===== src/rtl/sr_controller.sv =====
// Instruction register, decoder and Moore control FSM for the 16-bit regfile/shifter/ALU datapath.
// Latency: 1-5 cycles with w low per instruction; load/s honoured only in WAIT, with w as the ready indication.
module sr_controller (
   input  logic        clk,
   input  logic        rst_n,
   input  logic        load,
   input  logic        s,
   input  logic [15:0] instr,
   output logic        w,
   output logic        illegal,
   output logic [15:0] datapath_in,
   output logic        wb_sel,
   output logic        w_en,
   output logic        en_A,
   output logic        en_B,
   output logic        en_C,
   output logic        en_status,
   output logic        sel_A,
   output logic        sel_B,
   output logic [2:0]  w_addr,
   output logic [2:0]  r_addr,
   output logic [1:0]  shift_op,
   output logic [1:0]  ALU_op
);

   typedef enum logic [2:0] {
      S_WAIT, S_DECODE, S_WRITE_IMM, S_LOAD_A, S_LOAD_B, S_CALC, S_WRITE_RD
   } state_t;

   state_t      state, state_nxt;
   logic [15:0] ir;

   logic [2:0] opcode, rn, rd, rm;
   logic [1:0] op, sh;
   logic       is_mov_imm, is_mov_reg, is_alu, is_cmp, is_mvn;

   assign opcode = ir[15:13];
   assign op     = ir[12:11];
   assign rn     = ir[10:8];
   assign rd     = ir[7:5];
   assign sh     = ir[4:3];
   assign rm     = ir[2:0];

   assign is_mov_imm = (opcode == 3'b110) && (op == 2'b10);
   assign is_mov_reg = (opcode == 3'b110) && (op == 2'b00);
   assign is_alu     = (opcode == 3'b101);
   assign is_cmp     = is_alu && (op == 2'b01);
   assign is_mvn     = is_alu && (op == 2'b11);

   assign datapath_in = {{8{ir[7]}}, ir[7:0]};

   // IR only moves in WAIT, so it stays frozen for the whole instruction.
   always_ff @(posedge clk or negedge rst_n) begin
      if (!rst_n) begin
         state <= S_WAIT;
         ir    <= 16'h0000;
      end else begin
         state <= state_nxt;
         if (load && (state == S_WAIT))
            ir <= instr;
      end
   end

   always_comb begin
      state_nxt = state;
      w         = 1'b0;
      illegal   = 1'b0;
      wb_sel    = 1'b0;
      w_en      = 1'b0;
      en_A      = 1'b0;
      en_B      = 1'b0;
      en_C      = 1'b0;
      en_status = 1'b0;
      sel_A     = 1'b0;
      sel_B     = 1'b0;
      w_addr    = rd;
      r_addr    = rm;
      shift_op  = sh;
      ALU_op    = is_alu ? op : 2'b00;

      case (state)
         S_WAIT: begin
            w = 1'b1;
            if (s)
               state_nxt = S_DECODE;
         end
         S_DECODE: begin
            if (is_mov_imm)
               state_nxt = S_WRITE_IMM;
            else if (is_mov_reg || is_mvn)
               state_nxt = S_LOAD_B;
            else if (is_alu)
               state_nxt = S_LOAD_A;
            else begin
               illegal   = 1'b1;
               state_nxt = S_WAIT;
            end
         end
         S_WRITE_IMM: begin
            w_addr    = rn;
            wb_sel    = 1'b1;
            w_en      = 1'b1;
            state_nxt = S_WAIT;
         end
         S_LOAD_A: begin
            r_addr    = rn;
            en_A      = 1'b1;
            state_nxt = S_LOAD_B;
         end
         S_LOAD_B: begin
            en_B      = 1'b1;
            state_nxt = S_CALC;
         end
         S_CALC: begin
            // MOV reg zeroes the A operand so the ALU add passes the shifted Rm through.
            sel_A = is_mov_reg;
            if (is_cmp) begin
               en_status = 1'b1;
               state_nxt = S_WAIT;
            end else begin
               en_C      = 1'b1;
               state_nxt = S_WRITE_RD;
            end
         end
         S_WRITE_RD: begin
            w_en      = 1'b1;
            state_nxt = S_WAIT;
         end
         default: state_nxt = S_WAIT;
      endcase
   end

endmodule


===== config.mk =====
export PLATFORM = asap7
export DESIGN_NAME = sr_controller
export DESIGN_NICKNAME = d
export VERILOG_FILES = /design/src/rtl/sr_controller.sv
export SDC_FILE = /design/constraint.sdc
export NUM_CORES = 1
export LEC_CHECK = 0
export ABC_AREA = 1
export ABC_CLOCK_PERIOD_IN_PS = 290
export BUFFER_PORTS_ARGS = -buffer_cell BUFx2_ASAP7_75t_R
export CAP_MARGIN = 30
export CORE_MARGIN = 1
export CORE_UTILIZATION = 43
export CORNER = BC
export DETAILED_ROUTE_END_ITERATION = 12
export PLACE_DENSITY = 0.81
export SYNTH_ARGS = -nofsm -noshare
export SYNTH_HDL_FRONTEND = slang
export SYNTH_SLANG_ARGS = --single-unit

===== constraint.sdc =====
# times in ps, capacitances in fF
create_clock -name clk -period 290 [get_ports clk]
set_input_delay 58 -clock clk [delete_from_list [all_inputs] [get_ports clk]]
set_output_delay 58 -clock clk [all_outputs]
set_load 1 [all_outputs]

==> results of run 1 <==
==> sequential cells by signal, summed over array words and instances (netlist names) <==
| register | count |
|---|---|
| state | 3 |
| ir | 16 |
==> final cells by class <==
cell class,count,area [sq um]
Timing Repair Buffer,54,3.937
Clock buffer,4,0.4520
Multi-Input combinational cell,81,7.932
Tap cell,46,1.341
Inverter,18,0.7873
Fill cell,232,17.04
Sequential cell,19,7.203
Tie cell,20,0.8748
==> per-layer routing <==
metal  vias up  part of all wire, %
M5           0                  8.8
M6           0                    0
M2         652                   35
M7           -                    0
M4          31                  9.1
M3          77                   46
M1         519                    -
==> worst max-delay path by stage <==
stage,start,endpoint,slack [ps]
after floorplan,state[1],w_addr[0],96
after global placement,state[0],r_addr[1],80
after detailed placement,state[1],w_addr[2],77
after CTS,state[1],r_addr[1],36
after global routing,state[1],r_addr[1],28
final,state[1],w_addr[2],36
==> power breakdown <==
group          switching, W  total [W]  internal (W)
Clock             0.0000307  0.0000680     0.0000373
Combinational      0.000193   0.000385      0.000192
Sequential        0.0000538   0.000221      0.000167
==> cell usage in the layout (no fill, tap or decap), drive strengths merged <==
cell / count
AND2: 4
AND3: 16
AO21: 20
AOI21: 2
BUF: 58
DFFASRHQN: 19
INV: 18
NAND2: 11
NAND3: 3
NOR2: 17
NOR3: 2
OA21: 4
OR2: 1
OR3: 1
TIEHI: 19
TIELO: 1
==> cell families after synthesis <==
| group | Yosys count |
|---|---|
| simple gates | 55 |
| other cells | 2 |
| flops | 19 |
| compound gates | 26 |
| buf+inv | 43 |
==> worst reg2reg max path, stage delays in order, from the launching register on <==
cell and delay (ps):
DFFASRHQNx1 61, AND3x4 40, NAND2x2 33, OA21x2 29
==> metrics by stage <==
stage          power (W)  worst slack [ps]
2_1_floorplan  0.0005487             95.86
3_3_place_gp   0.0006094             79.52
3_5_place_dp   0.0006137             76.68
4_1_cts        0.0006803             36.45
5_1_grt        0.0007033             28.09
6_report       0.0006745             35.98
==> out/metrics.csv, run 1 <==
stage,metric,value,unit
outcome,status,"finished, final reports clean",
placed_design,hpwl,275.5,um
cells_and_area,final_cells,242,
timing,finalCriticalPeriod,254.0,ps
synthesis,synth-compound-area-share,13.39,%
clocking,htree_levels,1,
hold_path,hold_path.class,in2async,
synthesis,ys_seq_area_share,40.33,%
synthesis,synth-main-ff-cell,DFFASRHQNx1,
floorplanning,die_w,8.444,um
critical_path,r2r_slack,118,ps
critical_path,arrival,196,ps
clocking,cts_tree,built,
placed_design,placed_area,22.07,sq um
clocking,clock-root-buffer,BUFx2,
clocking,cts_sinks,19,
grt,overflow,0,
synthesis,synth_xor_xnor_area_share,0,%
critical_path,crit_path_end_kind,primary output,
grt,grt_pass1_wl,546,um
power,ir_worst_vdd,0.007233,V
grt,gr-usage-m3,11.86,%
grt,busiest_layer,M2,
synthesis,netlist_top_cells_area,"DFFASRHQNx1 (40%), AO21x1 (9.8%), BUFx2 (9.4%)",
synthesis,syn-mean-instance-area,0.1232,sq um
route,dr_wl_m3,151,um
power,leakagePower,10.70,nW
synthesis,synth_area_leader_cell,DFFASRHQNx1,
timing,holdWs,26.50,ps
timing,finalClockSkew,1.885,ps
timing,fmax,3937,MHz
route,vias,1279,
timing,finalSetupViolCount,0,
clocking,post_cts_resize_count,0,
route,m4_length,30,um
critical_path,r2r_start,state[1],
route,dr.first_iter.drc_count,21,
synthesis,synth_commonest_cells,"BUFx2 (23), AO21x1 (20), DFFASRHQNx1 (19)",
critical_path,crit_cells,5,
critical_path,worst-path-max-fanout,7,
route,avgRoutedWirePerCell,1.355,um
synthesis,synthCells,145,
synthesis,yosysUniqueCellTypes,20,
route,drt-m2-wl,116,um
critical_path,cp_cell_sequence,INVx1 > AND3x1 > NOR2x1 > AO21x1 > BUFx2,
critical_path,critical_path_class,reg2out,
critical_path,cp-start-kind,register,
placed_design,port_buffers,54,
synthesis,ys_seq_elements,19,
synthesis,yosysMostFrequentCell,BUFx2,
floorplanning,die_y,8.444,um
clocking,cts_setup_buffers,0,
timing,period_share,87.59,%
grt,grt_pass1_vias,1291,
cells_and_area,utilization,56.93,%
grt,grt_use_m2,12.22,%
synthesis,synth_comb_area_leader,simple AND/OR/NAND/NOR gates,
critical_path,r2r_end,ir[14],
synthesis,ys_async_sr_fraction,100.0,%
timing,worst_slew_pin_slew,60.67,ps
grt,track_usage,6.032,%
run,maxCapViolCount,0,
floorplanning,initial_core_util,45.14,%
grt,grt_start_max_net_pins,20,
synthesis,netlist.area_leader.share,40.33,%
route,drtAntennaViolNets,0,
critical_path,worst-path-buf-inv,2,
floorplanning,dieArea,71.30,sq um
route,dr.pass1.iters,4,
cells_and_area,n_antenna_cell,0,
clocking,clk_latency,33,ps
floorplanning,rows,23,
clocking,numCtsBuffers,3,
grt,use_m4,2.341,%
critical_path,critPathSlowestCell,DFFASRHQNx1,
cells_and_area,drive_above_1_share,37.24,%
timing,rsz0062_at_grt,false,
clocking,cts-hold-fix-buffers,0,
timing,finalMaxSlewViolations,0,
timing,slew_headroom,81.04,%
floorplanning,core,39.57,sq um
timing,final_hold_viol_count,0,
synthesis,synth-simple-area-share,31.02,%
clocking,clockBufferDepth,2,
synthesis,synthAdderAreaFrac,0,%
route,drc,0,
placed_design,placed_cells,238,
timing,fin_setup_tns,0,ps
cells_and_area,area_delta_synth_final,26.13,%
cells_and_area,fin_area,22.53,sq um
cells_and_area,fin_nets,217,
route,vias_per_cell,5.285,
route,routed_wl,328,um
critical_path,worstRegToRegCells,3,
floorplanning,io-pin-count,56,
critical_path,max_stage_delay,61,ps
synthesis,netlist_area,17.86,sq um
power,power.density,29940,nW/um^2
clocking,cts.clk_slew.worst_paths,25,ps
critical_path,cp_top_family,flip-flops,
critical_path,worstPathRequired,232,ps
synthesis,yosysWarnings,1,
placed_design,gp_congestion,0.4948,
Power figures use the tool's default switching activity.
==> run 2: changes to the inputs <==
--- a/constraint.sdc
+++ b/constraint.sdc
@@ -4,2 +4,2 @@
 set_output_delay 58 -clock clk [all_outputs]
-set_load 1 [all_outputs]
+set_load 5 [all_outputs]
==> run 2 against run 1 <==
  * Combinational power increased by 32%
  * Via count increased by 1.0%
  * Worst hold slack improved by 1.0 ps
  * Largest power group unchanged
  * Critical path type unchanged
  * Clock-buffer cell count unchanged
  * Clock power about the same
  * Non-clock buffer count unchanged
  * Final cell count unchanged
  * Worst setup slack got worse by 3.9 ps
  * Die area unchanged
  * Sequential share of layout area unchanged
==> out/metrics.csv, run 2 (synthesis gave the netlist of run 1 again) <==
stage,metric,value,unit
critical_path,critPathSlowestCell,DFFASRHQNx1,
timing,worst_slew_pin_slew,58.76,ps
power,leakagePower,10.70,nW
timing,period_share,88.95,%
clocking,cts.clk_slew.worst_paths,25,ps
grt,grt_start_max_net_pins,20,
timing,finalSetupViolCount,0,
timing,rsz0062_at_grt,false,
clocking,numCtsBuffers,3,
clocking,htree_levels,1,
cells_and_area,area_delta_synth_final,26.13,%
cells_and_area,utilization,56.93,%
clocking,cts-hold-fix-buffers,0,
cells_and_area,mostFrequentLayoutCells,"BUFx2 (57), AO21x1 (20), DFFASRHQNx1 (19), TIEHIx1 (19), INVx1 (18)",
route,drc,0,
floorplanning,rows,23,
clocking,cts_sinks,19,
critical_path,endpoint,w_addr[2],
route,routed_wl,327,um
power,power.density,35480,nW/um^2
route,vias_per_cell,5.339,
clocking,post_cts_resize_count,0,
floorplanning,dieArea,71.30,sq um
outcome,status,"finished, final reports clean",
route,vias,1292,
timing,finalCriticalPeriod,258.0,ps
placed_design,port_buffers,54,
floorplanning,io-pin-count,56,
floorplanning,die_y,8.444,um
clocking,clockBufferDepth,2,
floorplanning,initial_core_util,45.14,%
clocking,clk_latency,33,ps
critical_path,worst-path-max-fanout,7,
critical_path,worstPathRequired,232,ps
grt,grt_pass1_vias,1327,
cells_and_area,final_cells,242,
critical_path,startpoint,state[1],
timing,finalClockSkew,1.504,ps
critical_path,r2r_end,ir[14],
route,dr.pass1.iters,2,
timing,fmax,3876,MHz
critical_path,crit_path_end_kind,primary output,
critical_path,critical_path_class,reg2out,
grt,track_usage,6.073,%
route,avgRoutedWirePerCell,1.351,um
placed_design,hpwl,274.2,um
cells_and_area,fin_nets,217,
route,dr.first_iter.drc_count,5,
cells_and_area,largest_registers,"ir: 16 flops, state: 3 flops",
cells_and_area,largest-register,ir,
clocking,cts_tree,built,
timing,fin_setup_tns,0,ps
critical_path,worstRegToRegCells,3,
critical_path,cp_cell_sequence,INVx1 > AND3x1 > NOR2x1 > AO21x1 > BUFx2,
power,ir_worst_vdd,0.009114,V
route,drtAntennaViolNets,0,
placed_design,gp_congestion,0.4945,
run,maxCapViolCount,0,
timing,finalMaxSlewViolations,0,
clocking,cts_setup_buffers,0,
critical_path,r2r_slack,121,ps
timing,holdWs,27.53,ps
cells_and_area,n_antenna_cell,0,
placed_design,placed_cells,238,
floorplanning,core,39.57,sq um
clocking,clock-root-buffer,BUFx2,
grt,grt_pass1_wl,556,um
critical_path,max_stage_delay,61,ps
cells_and_area,final_common_cell,BUFx2,
hold_path,hold_path.class,in2async,
floorplanning,die_w,8.444,um
cells_and_area,largest_reg_flops,16,
cells_and_area,drive_above_1_share,37.24,%
timing,final_hold_viol_count,0,
critical_path,r2r_start,state[1],
timing,slew_headroom,81.64,%
critical_path,arrival,200,ps
critical_path,cp-start-kind,register,
grt,overflow,0,
[run 2: cell counts in the layout (fill, tap and decap cells not counted)]
No cell type changed its count.
[run 2: worst min path at each step]
stage | start | end | depth (start not counted)
floorplan | rst_n | ir[0] | 0
global placement | ir[4] | ir[4] | 2
detailed placement | ir[4] | ir[4] | 2
CTS | rst_n | ir[2] | 1
global route | rst_n | ir[1] | 1
finish | rst_n | ir[1] | 1
[run 2: layout make-up]
class                      count  area [sq um]
fill                         249         17.04
multi-input combinational     81         7.932
sequential                    19         7.203
timing repair buffer          54         3.937
tap                           46         1.341
tie                           20        0.8748
inverter                      18        0.7873
clock buffer                   4        0.4520
[run 2: per-stage QoR]
stage	setup WS [ps]	instance area (sq um)	total power (W)
2_1_floorplan	78.92	18.65	0.0006742
3_3_place_gp	73.78	22.07	0.0007350
3_5_place_dp	70.93	22.07	0.0007396
4_1_cts	31.21	22.53	0.0008061
5_1_grt	23.66	22.53	0.0008289
6_report	32.03	22.53	0.0007992
[run 2: critical path, delay by kind of cell, from the launching register on]
| family | cells | cell delay, ps |
|---|---|---|
| DFF | 1 | 61 |
| and+or+nand+nor | 2 | 49 |
| AOI/OAI and AO/OA | 1 | 16 |
| buffers and inverters | 2 | 38 |
[run 2: power by group]
part | switching, W | internal, W
clock network | 0.0000306 | 0.0000373
logic | 0.000315 | 0.000196
registers | 0.0000535 | 0.000167
total | 0.000399 | 0.000400
[run 2: metal layers]
layer,GRT usage (%),routed length [um],vias up
M1,-,-,519
M2,12.16,110,655
M3,12.46,149,90
M4,2.281,36,28
M5,2.899,30,0
M6,0,0,0
M7,0,0,-
